===== src/rtl/config_chain_loader.sv =====
// Configuration chain loader: takes bytes over valid/ready and shifts them MSB-first
// onto the fabric config chain head, one strobe per bit, until CHAIN_LEN bits are shifted.
module config_chain_loader #(
    parameter  int CHAIN_LEN = 200,
    parameter  int SHIFT_DIV = 2,
    localparam int CNT_W     = $clog2(CHAIN_LEN + 1)
) (
    input  logic             clk,
    input  logic             rst_n,
    input  logic             start,
    input  logic             abort,
    input  logic [7:0]       s_data,
    input  logic             s_valid,
    output logic             s_ready,
    output logic             ccff_head,
    output logic             ccff_shift_en,
    output logic             cfg_done,
    output logic             busy,
    output logic             err,
    output logic [CNT_W-1:0] bit_count
);

    localparam int DIV_W = (SHIFT_DIV > 1) ? $clog2(SHIFT_DIV) : 1;
    localparam logic [DIV_W-1:0] DIV_LAST = DIV_W'(SHIFT_DIV - 1);
    localparam logic [CNT_W-1:0] CNT_FULL = CNT_W'(CHAIN_LEN);

    typedef enum logic [1:0] {IDLE, LOAD, SHIFT, DONE} state_t;

    state_t           state_q, state_d;
    logic [7:0]       byte_q, byte_d;
    logic [3:0]       left_q, left_d;
    logic [DIV_W-1:0] div_q, div_d;
    logic [CNT_W-1:0] cnt_q, cnt_d;
    logic             head_q, head_d;
    logic             err_q, err_d;
    logic             strobe;

    always_ff @(posedge clk or negedge rst_n) begin
        if (!rst_n) begin
            state_q <= IDLE;
            byte_q  <= '0;
            left_q  <= '0;
            div_q   <= '0;
            cnt_q   <= '0;
            head_q  <= 1'b0;
            err_q   <= 1'b0;
        end else begin
            state_q <= state_d;
            byte_q  <= byte_d;
            left_q  <= left_d;
            div_q   <= div_d;
            cnt_q   <= cnt_d;
            head_q  <= head_d;
            err_q   <= err_d;
        end
    end

    always_comb begin
        state_d = state_q;
        byte_d  = byte_q;
        left_d  = left_q;
        div_d   = div_q;
        cnt_d   = cnt_q;
        head_d  = head_q;
        err_d   = err_q;
        strobe  = 1'b0;
        s_ready = 1'b0;
        busy    = 1'b0;

        case (state_q)
            IDLE, DONE: begin
                if (start) begin
                    state_d = LOAD;
                    cnt_d   = '0;
                    err_d   = 1'b0;
                end
            end
            LOAD: begin
                busy = 1'b1;
                if (abort) begin
                    state_d = IDLE;
                    err_d   = 1'b1;
                end else begin
                    s_ready = 1'b1;
                    if (s_valid) begin
                        byte_d  = s_data;
                        left_d  = 4'd8;
                        div_d   = '0;
                        state_d = SHIFT;
                    end
                end
            end
            SHIFT: begin
                busy = 1'b1;
                if (abort) begin
                    state_d = IDLE;
                    err_d   = 1'b1;
                end else if (div_q == DIV_LAST) begin
                    strobe = 1'b1;
                    byte_d = {byte_q[6:0], 1'b0};
                    left_d = left_q - 4'd1;
                    div_d  = '0;
                    if (cnt_q != CNT_FULL)
                        cnt_d = cnt_q + CNT_W'(1);
                    if (cnt_d == CNT_FULL)
                        state_d = DONE;
                    else if (left_d == 4'd0)
                        state_d = LOAD;
                end else begin
                    div_d = div_q + DIV_W'(1);
                end
            end
            default: state_d = IDLE;
        endcase

        // Head is loaded on the edge entering a strobe cycle so it is stable for the whole strobe
        // and held unchanged between strobes.
        if (state_d == SHIFT && div_d == DIV_LAST)
            head_d = byte_d[7];
    end

    assign ccff_head     = head_q;
    assign ccff_shift_en = strobe;
    assign cfg_done      = (state_q == DONE);
    assign err           = err_q;
    assign bit_count     = cnt_q;

endmodule


===== config.mk =====
export PLATFORM = asap7
export DESIGN_NAME = config_chain_loader
export DESIGN_NICKNAME = d
export VERILOG_FILES = /design/src/rtl/config_chain_loader.sv
export SDC_FILE = /design/constraint.sdc
export NUM_CORES = 1
export LEC_CHECK = 0
export BUFFER_PORTS_ARGS = -buffer_cell BUFx2_ASAP7_75t_R
export CAP_MARGIN = 0
export CORE_UTILIZATION = 45
export CORNER = TC
export CTS_CLUSTER_DIAMETER = 20
export DETAILED_ROUTE_END_ITERATION = 8
export PLACE_DENSITY = 0.67
export SYNTH_ARGS = -nofsm -noshare
export SYNTH_HDL_FRONTEND = slang
export SYNTH_SLANG_ARGS = --single-unit

===== constraint.sdc =====
# times in ps, capacitances in fF
create_clock -name clk -period 390 [get_ports clk]
set_clock_uncertainty 20 [all_clocks]
set_input_delay 58.5 -clock clk [delete_from_list [all_inputs] [get_ports clk]]
set_output_delay 58.5 -clock clk [all_outputs]
set_load 3 [all_outputs]

==> results.md, run 1 <==
- WP buf/inv: 2
- Initial Util: 46.6%
- Synthesized netlist cell count: 151
- Slowest CP cell: DFFASRHQNx1
- P&R area growth vs syn: 17.2%
- FF-to-FF Start: state_q[1]$_DFF_PN0_
- Crit path required time: 312 ps
- Hold Vio Cnt, Final: 0
- Total Nets Final: 213
- Global-route wire length before repair: 660 um
- Main synth FF type: DFFASRHQNx1
- Remaining antenna violation count: 0
- DRC: 0
- Combinational family with the most area after synthesis: compound AO/OA/AOI/OAI gates
- Setup violations, final: 0
- Final worst-path cycle share: 96.6%
- RSZ-0062 raised after global routing: false
- Slew margin rel.: roughly two thirds
- WP depth: 3
- Simple-Gate Fraction of Synth Area: 16.2%
- Slew Limit Fails: 0
- Final WL: 388 um
- Leakage: around 17 nW
- Total CTS buffers: 3
- Critical Path AT: 298 ps
- R2R cell count: 4
- Slew @ Worst Pin: approximately 110 ps
- Delay of the slowest critical-path stage: 100 ps
- Number of distinct library cells after synthesis: 38
- Critical path capture point type: output pin
- Core Footprint: approximately 47 um2
- Post-DP HPWL: just over 300 um
- Post-CTS setup buffer count: 0
- CTS HTree Levels: 1
- Die area: 80.1 um2
- Worst Setup Path Type: register to output pin
- Clock period minus final worst setup slack: 377 ps
- Routed wl M3: 187 um
- Mapped cell area: about 22 um2
- Clock Latency Late Sink: roughly 48 ps
- Clock buffer depth: 2
- Pin count of the biggest net entering global routing: 26
- Row cnt: 25
- Post-synthesis sequential area ratio: between 40 and 50%
- Synth Register Bits: 25
- Worst R2R End: state_q[0]$_DFF_PN0_
- Num ports: 27
- Average size of a mapped cell: around 0.14 um2
- Gr ovfl total: 0
- Critical path fanouts, max: 13
- M2 wire length: 147 um
- Via count: roughly 1500
- Port Buffer Count: 26
- M4 wire length: around 44 um
- CP Capture Point: ccff_shift_en
- Max Cap Viol: 0
- Pre-CTS WS: 73.6 ps
- Layout fillers: approximately 260
- RePlAce Congestion: 0.497
- Final Instance Area: 25.5 um2
- DRT iter0 DRCs: 17
- Routed length per placed instance: 1.56 um
- Power Density: about 11000 nW/um2
- GR Util All Layers: 6.40%
- Vias per cell: between 6 and 7
- Worst hold path type: input pin to register
- Vert. Die Dim: approximately 8.9 um
- Post-synthesis xor/xnor area fraction: under 10%
- CP Cell Sequence: OR4x1 -> INVx5 -> BUFx2
- Final Worst Setup Slack: about 13 ps
- Min-delay src: s_data[0]
- Ys async rst share: 100%
- Clock transition at path regs: 40 ps
- Compound-Gate Fraction of Synth Area: 25.2%
- Synthesis warning total: 1
- Startpoint Class: register
- Delay-heaviest family, CP: flip-flops
- Reg2reg setup slack: 76 ps
- DR pass1 iterations: 3
- Die X: 8.95 um
- CTS tree: built
- Fmax: 2660 MHz
- Ratio of cells with drive above 1 in the final layout: 31.7%
- ANT cells: 0
- Setup crit start: state_q[1]$_DFF_PN0_
- Peak supply drop: 0.00257 V
- Placed cell area: 25.1 um2
- Vias in the first global route: 1419
- Clk root buf: BUFx2
- Sum Neg Setup Slack: 0 ps
- Outcome: completed
- Cts repair resizes: 0
- Clk sinks: 25
- Adder-cell share of the synthesized area: 0%
-- cells in the mapped netlist (all sizes together) (3+ instances only) --
cell | instances | share of area, %
OA211 | 3 | 1.6
AND2 | 5 | 2.0
INV | 29 | 6.2
AO32 | 10 | 5.4
AND3 | 9 | 3.7
OAI21 | 6 | 3.2
DFFASRHQN | 25 | 44
BUF | 9 | 5.5
AND4 | 5 | 2.4
NOR2 | 6 | 2.4
AOI21 | 3 | 1.6
AO21 | 15 | 6.6
-- worst min-delay path by stage --
stage,endpoint,slack [ps],cells past startpoint
after CTS,byte_q[0]$_DFFE_PN0P_,4,2
after detailed placement,byte_q[7]$_DFF_PN0_,39,1
after global routing,byte_q[0]$_DFFE_PN0P_,3,2
after global placement,byte_q[7]$_DFF_PN0_,38,1
after floorplan,bit_count[0]$_DFFE_PN0P_,17,0
final,byte_q[0]$_DFFE_PN0P_,5,2
-- cells by family after synthesis --
kind of cell	count (synthesis)
AOI/OAI and AO/OA	46
DFF	25
other	1
buffers and inverters	38
and+or+nand+nor	37
xor gates and xnor gates	4
-- worst register-to-register path: stages (launching register included) --
cell,delay [ps]
DFFASRHQNx1,100
OR4x1,85
INVx5,32
AND3x2,42
AO31x2,24
-- routing by layer --
metal / up-vias / track usage [%] / part of all wire [%]
M2: 844 / 15.4 / 38
M1: 594 / - / -
M6: 0 / 0 / 0
M3: 99 / 11.7 / 48
M4: 12 / 2.57 / 11
M5: 0 / 1.70 / 2.1
M7: - / 0 / 0
-- final cells by class --
class	count	area [um2]	share of cell area (%)
multi-input cells	87	9.67	38.0
flip-flops and latches	25	9.48	37.2
repair buffers	29	2.14	8.41
well taps	50	1.46	5.72
inverters	29	1.34	5.27
tie cells	25	1.09	4.29
clock buffers	4	0.292	1.14
-- cell usage in the layout, fill, tap and decap left out, drive strengths merged, types with 5 or more instances in the layout --
cell type  instances
AND3               9
AO32              10
AO21              15
NOR2               6
INV               29
BUF               33
DFFASRHQN         25
AND4               5
TIEHI             25
OAI21              6
AND2               5
-- stage by stage --
step                cells  utilization [%]  hold slack (ps)  power, mW
CTS                   249             54.6             4.20      0.287
detailed placement    244             53.8             39.0      0.256
global placement      244             53.8             38.0      0.254
floorplan             175                -             17.3      0.236
global route          249             54.6             2.98      0.297
finish                249             54.6             4.95      0.285
-- where the power goes --
part	switching, mW	total, mW	internal (mW)
Clock	0.0215	0.0321	0.0105
Combinational	0.0744	0.136	0.0611
Sequential	0.0197	0.118	0.0981
-- sequential cells by signal, indices dropped and copies added (netlist names) --
name       cells
byte_q         8
err            1
left_q         4
ccff_head      1
state_q        2
bit_count      8
div_q          1
-- timing repair --
| item | CTS | global route |
|---|---|---|
| hold endpoints to repair | 5 | 0 |
| setup endpoints to repair | 0 | 0 |
| hold buffers | 1 | 0 |
No activity file was read; power rests on OpenSTA's default activity.
==> run 2: changes to the inputs <==
- CORE_UTILIZATION: 45 -> 61
- PLACE_DENSITY: 0.67 -> 0.86
==> run 2 against run 1 <==
Effect of this change: sequential cell count unchanged; count of clock-buffer cells in the layout unchanged; critical endpoint unchanged; die area fell by 21%; total power is 0.37% lower; final cell count is 3.6% lower; worst hold slack got worse by 0.31 ps; sequential share of layout area rose by 0.45 points; via count increased by 3.9%; cell area shrank 1.2%.
==> results.md, run 2 (synthesized netlist as in run 1, its figures left out) <==
- Outcome: completed (unchanged)
- DR pass1 iterations: 3 (unchanged)
- Worst hold path type: input pin to register (unchanged)
- Final Instance Area: 25.2 um2 (was 25.5 um2)
- Max Cap Viol: 0 (unchanged)
- Final WL: 397 um (was 388 um)
- Die X: 7.97 um (was 8.95 um)
- Storage element area: 9.48 um2 (unchanged)
- Area of the multi-input gates: 9.68 um2 (was 9.67 um2)
- Delay-heaviest family, CP: buffers and inverters (was flip-flops)
- Slew Limit Fails: 0 (unchanged)
- DRC: 0 (unchanged)
- DRT iter0 DRCs: 52 (was 17)
- Total Power: 0.284 mW (was 0.285 mW)
- Pin count of the biggest net entering global routing: 26 (unchanged)
- RSZ-0062 raised after global routing: false (unchanged)
- Sum Neg Setup Slack: 0 ps (unchanged)
- Placed cell area: 24.8 um2 (was 25.1 um2)
- CP Cell Sequence: INVx1 -> OR4x2 -> INVx5 -> BUFx2 (was OR4x1 -> INVx5 -> BUFx2)
- M2 wire length: 127 um (was 147 um)
- Final worst-path cycle share: 94.6% (was 96.6%)
- Total Nets Final: 212 (was 213)
- Slew margin rel.: 64.2% (was 65.7%)
- Clock transition at path regs: 40 ps (about the same)
- Via count: 1610 (was 1549)
- Clock Latency Late Sink: 50 ps (was 48 ps)
- Fin Hold WS: 4.64 ps (was 4.95 ps)
- Num ports: 27 (unchanged)
- Max Used Layer: M5 (unchanged)
- Global-route wire length before repair: 649 um (was 660 um)
- Leakage: 17.2 nW (was 17.3 nW)
- CTS tree: built (unchanged)
- WP buf/inv: 3 (was 2)
- Critical Path AT: 290 ps (was 298 ps)
- Slowest CP cell: OR4x2 (was DFFASRHQNx1)
- Total CTS buffers: 3 (unchanged)
- Critical path capture point type: output pin (unchanged)
- Clk sinks: 25 (unchanged)
- Initial Util: 64.5% (was 46.6%)
- GR Util All Layers: 8.17% (was 6.40%)
- Clock period minus final worst setup slack: 369 ps (was 377 ps)
- Layout fillers: 165 (was 263)
- RePlAce Congestion: 0.537 (was 0.497)
- Startpoint Class: register (unchanged)
- CTS HTree Levels: 1 (unchanged)
- Gr ovfl total: 0 (unchanged)
- Setup violations, final: 0 (unchanged)
- Commonest non-fill, non-tap cell in the layout: BUFx2 (unchanged)
- M4 wire length: 55 um (was 44 um)
- Post-DP HPWL: 307 um (was 303 um)
- Power Density: 11300 nW/um2 (was 11200 nW/um2)
- ANT cells: 0 (unchanged)
- Vias per cell: 6.71 (was 6.22)
- Delay of the slowest critical-path stage: 78 ps (was 100 ps)
- Peak supply drop: 0.00349 V (was 0.00257 V)
- Port Buffer Count: 26 (unchanged)
- Hold Vio Cnt, Final: 0 (unchanged)
- Die area: 63.5 um2 (was 80.1 um2)
- Slew @ Worst Pin: 114 ps (was 110 ps)
- Ratio of cells with drive above 1 in the final layout: 31.8% (was 31.7%)
- Clock buffer depth: 2 (unchanged)
- Vias in the first global route: 1505 (was 1419)
- Remaining antenna violation count: 0 (unchanged)
- Crit path required time: 312 ps (about the same)
- Worst Setup Path Type: register to output pin (unchanged)
- Core Footprint: 33.7 um2 (was 46.7 um2)
- Vert. Die Dim: 7.97 um (was 8.95 um)
- Critical path fanouts, max: 13 (unchanged)
- Row cnt: 21 (was 25)
- Post-CTS setup buffer count: 0 (unchanged)
- Routed wl M3: 198 um (was 187 um)
- Clk root buf: BUFx2 (unchanged)
- P&R area growth vs syn: 15.8% (was 17.2%)
- Most frequent cells in the layout: BUFx2 (31), INVx1 (27), DFFASRHQNx1 (25), TIEHIx1 (25), AO32x1 (10) (unchanged)
- Fmax: 2710 MHz (was 2660 MHz)
- Routed length per placed instance: 1.65 um (was 1.56 um)
run 2: cell count changes in the layout (fill, tap and decap cells not counted), sizes merged:
cell,delta
BUF,-1
run 2: repair_timing:
action / 4_1_cts / 5_1_grt
endpoints found under the setup margin: 0 / 1
hold buffers: 1 / 0
hold endpoints to repair: 19 / 0
gates resized for setup: 0 / 1
run 2: metal layers:
layer,track usage [%],up-vias
M7,0,-
M6,0,0
M5,2.95,0
M4,2.73,21
M3,16.7,135
M2,17.7,861
M1,-,593
run 2: per-stage QoR:
step / utilization, % / cells / worst slack [ps]
global route: 74.7 / 240 / 10.3
detailed placement: 73.6 / 235 / 71.0
CTS: 74.7 / 240 / 9.39
finish: 74.7 / 240 / 21.2
global placement: 73.6 / 235 / 76.0
floorplan: - / 175 / 129
run 2: worst register-to-register path, stage delays in order (launching register included):
cell         delay [ps]
DFFASRHQNx1         101
NOR2x1               49
AO32x1               69
OA211x2              56
NOR2x1               11
run 2: final cells by class:
type                    count  share of cell area, %
multi-input cells          87                   38.5
flip-flops and latches     25                   37.7
tie cells                  25                   4.35
inverters                  29                   5.33
clock buffers               4                   1.16
repair buffers             28                   8.17
well taps                  42                   4.87
run 2: worst paths after layout:
kind                                        from                       end  slack (ps)  depth (start not counted)
min                                    s_data[0]     byte_q[0]$_DFFE_PN0P_           5                          2
min in group asynchronous                  rst_n  bit_count[2]$_DFFE_PN0P_          12                          2
max reg2reg                 state_q[1]$_DFF_PN0_  bit_count[3]$_DFFE_PN0P_          72                          4
max in group asynchronous                  rst_n  bit_count[4]$_DFFE_PN0P_         307                          2
max                         state_q[0]$_DFF_PN0_             ccff_shift_en          21                          4
min reg2reg                byte_q[6]$_DFFE_PN0P_       byte_q[7]$_DFF_PN0_          36                          1
run 2: power breakdown:
| group | internal, mW | switching (mW) |
|---|---|---|
| Combinational | 0.0595 | 0.0742 |
| Sequential | 0.0981 | 0.0202 |
| Clock | 0.0105 | 0.0218 |
==> run 3: changes to the inputs <==
- PLACE_DENSITY: 0.86 -> default
- PLACE_DENSITY_LB_ADDON: default -> 0.05
==> run 3 against run 2 <==
Effect of this change: total power up 5.5%; die area unchanged; sequential power about the same; clock power up 28%; setup slack better by 3.9 ps; cell area up 1.9%; critical path type unchanged; largest power group unchanged.
==> results.md, run 3 (synthesized netlist as in run 1, its figures left out) <==
- WP depth: 3 (was 4)
- WP buf/inv: 2 (was 3)
- Peak supply drop: 0.00411 V (was 0.00349 V)
- Vert. Die Dim: 7.97 um (unchanged)
- Pin count of the biggest net entering global routing: 26 (unchanged)
- Num ports: 27 (unchanged)
- Vias per cell: 6.53 (was 6.71)
- Worst hold path type: input pin to register (unchanged)
- RePlAce Congestion: 0.489 (was 0.537)
- WHS Path Cells: 2 (unchanged)
- CTS tree: built (unchanged)
- Row cnt: 21 (unchanged)
- Worst-case hold path end point: byte_q[0]$_DFFE_PN0P_ (unchanged)
- DR pass1 iterations: 4 (was 3)
- Clock period minus final worst setup slack: 365 ps (was 369 ps)
- Layout fillers: 172 (was 165)
- Die X: 7.97 um (unchanged)
- Port Buffer Count: 26 (unchanged)
- Most frequent cells in the layout: BUFx2 (30), INVx1 (27), DFFASRHQNx1 (25), TIEHIx1 (25), AO32x1 (10) (was BUFx2 (31), INVx1 (27), DFFASRHQNx1 (25), TIEHIx1 (25), AO32x1 (10))
- Sum Neg Setup Slack: 0 ps (unchanged)
- FF-to-FF Start: state_q[1]$_DFF_PN0_ (unchanged)
- Critical path capture point type: output pin (unchanged)
- GR Util All Layers: 7.91% (was 8.17%)
- Delay of the slowest critical-path stage: 89 ps (was 78 ps)
- Core Footprint: 33.7 um2 (unchanged)
- Crit path required time: 312 ps (about the same)
- Final worst-path cycle share: 93.6% (was 94.6%)
- Clock transition at path regs: 42 ps (was 40 ps)
- Slew @ Worst Pin: 108 ps (was 114 ps)
- ANT cells: 0 (unchanged)
- Remaining antenna violation count: 0 (unchanged)
- Min-delay src: s_data[0] (unchanged)
- Via count: 1593 (was 1610)
- Fmax: 2740 MHz (was 2710 MHz)
- Reg2reg setup slack: 86 ps (was 72 ps)
- R2R cell count: 5 (was 4)
- Routed length per placed instance: 1.59 um (was 1.65 um)
- Startpoint Class: register (unchanged)
- Worst Setup Path Type: register to output pin (unchanged)
- DRC: 0 (unchanged)
- Die area: 63.5 um2 (unchanged)
- Hold Vio Cnt, Final: 0 (unchanged)
- Slew margin rel.: 66.4% (was 64.2%)
- Outcome: completed (unchanged)
- Ratio of cells with drive above 1 in the final layout: 32.7% (was 31.8%)
- Post-DP HPWL: 293 um (was 307 um)
- Fin Hold WS: 3.24 ps (was 4.64 ps)
- Placed cell area: 24.9 um2 (was 24.8 um2)
- Clock Latency Late Sink: 50 ps (about the same)
- DRT iter0 DRCs: 24 (was 52)
- RSZ-0062 raised after global routing: false (unchanged)
- Global-route wire length before repair: 625 um (was 649 um)
- Total CTS buffers: 3 (unchanged)
- Critical path fanouts, max: 13 (unchanged)
- Clk root buf: BUFx2 (unchanged)
- Commonest non-fill, non-tap cell in the layout: BUFx2 (unchanged)
- Cts repair resizes: 0 (unchanged)
- Worst R2R End: bit_count[3]$_DFFE_PN0P_ (unchanged)
- Vias in the first global route: 1479 (was 1505)
- Clk sinks: 25 (unchanged)
- Final Worst Setup Slack: 25.0 ps (was 21.2 ps)
- Final Instance Area: 25.6 um2 (was 25.2 um2)
- Leakage: 18.0 nW (was 17.2 nW)
- Area of the multi-input gates: 9.67 um2 (was 9.68 um2)
- CTS HTree Levels: 1 (unchanged)
- Setup violations, final: 0 (unchanged)
- Clock buffer depth: 2 (unchanged)
- Slowest CP cell: DFFASRHQNx1 (was OR4x2)
- Slew Limit Fails: 0 (unchanged)
- P&R area growth vs syn: 18.0% (was 15.8%)
- Gr ovfl total: 0 (unchanged)
- Delay-heaviest family, CP: flip-flops (was buffers and inverters)
- Initial Util: 64.5% (unchanged)
- Power Density: 11700 nW/um2 (was 11300 nW/um2)
- Total Nets Final: 216 (was 212)
- CP Cell Sequence: OR4x1 -> INVx5 -> BUFx2 (was INVx1 -> OR4x2 -> INVx5 -> BUFx2)
- Max Cap Viol: 0 (unchanged)
- Final WL: 388 um (was 397 um)
- Pre-CTS WS: 72.5 ps (was 71.0 ps)
- Critical Path AT: 286 ps (was 290 ps)
- Storage element area: 9.48 um2 (unchanged)
==> run 3: area by class of cell <==
type / count / share of cell area, %
multi-input combinational: 87 / 37.7
sequential: 25 / 37.0
tap: 42 / 4.78
tie: 25 / 4.27
timing repair buffer: 32 / 9.39
clock buffer: 4 / 1.65
inverter: 29 / 5.23
==> run 3: how the worst max path moves through the flow <==
stage / start / to / slack (ps)
global placement: state_q[1]$_DFF_PN0_ / ccff_shift_en / 76
global route: state_q[1]$_DFF_PN0_ / ccff_shift_en / 16
detailed placement: state_q[1]$_DFF_PN0_ / ccff_shift_en / 72
CTS: state_q[1]$_DFF_PN0_ / ccff_shift_en / 8
floorplan: state_q[0]$_DFF_PN0_ / bit_count[4]$_DFFE_PN0P_ / 129
finish: state_q[1]$_DFF_PN0_ / ccff_shift_en / 25
==> run 3: through the flow <==
stage | utilization [%] | power, mW | std cells
3_5_place_dp | 73.9 | 0.255 | 236
2_1_floorplan | - | 0.236 | 175
6_report | 76.1 | 0.300 | 244
4_1_cts | 75.3 | 0.296 | 241
3_3_place_gp | 73.9 | 0.253 | 236
5_1_grt | 76.1 | 0.310 | 244
==> run 3: layer usage <==
layer	vias up	wire length, um	track usage (%)
M4	22	36	2.19
M5	0	17	3.16
M3	98	209	17.4
M2	875	124	15.9
M6	0	0	0
M1	598	-	-
M7	-	0	0
==> run 3: worst register-to-register path, stage by stage, from the launching register on <==
cell and delay, ps:
DFFASRHQNx1 89, BUFx3 34, XNOR2x1 25, AO32x1 57
OA211x2 54, NOR2x1 10
==> run 3: report_power, final <==
group	leakage (nW)	internal (mW)	switching [mW]
registers	3.96	0.0980	0.0185
logic	13.5	0.0651	0.0767
clock network	0.512	0.0187	0.0228
==> run 3: repair_timing <==
action / in CTS / in global routing
setup endpoints to repair: 0 / 1
hold buffers: 1 / 0
setup buffers: 0 / 3
endpoints found under the hold margin: 25 / 0
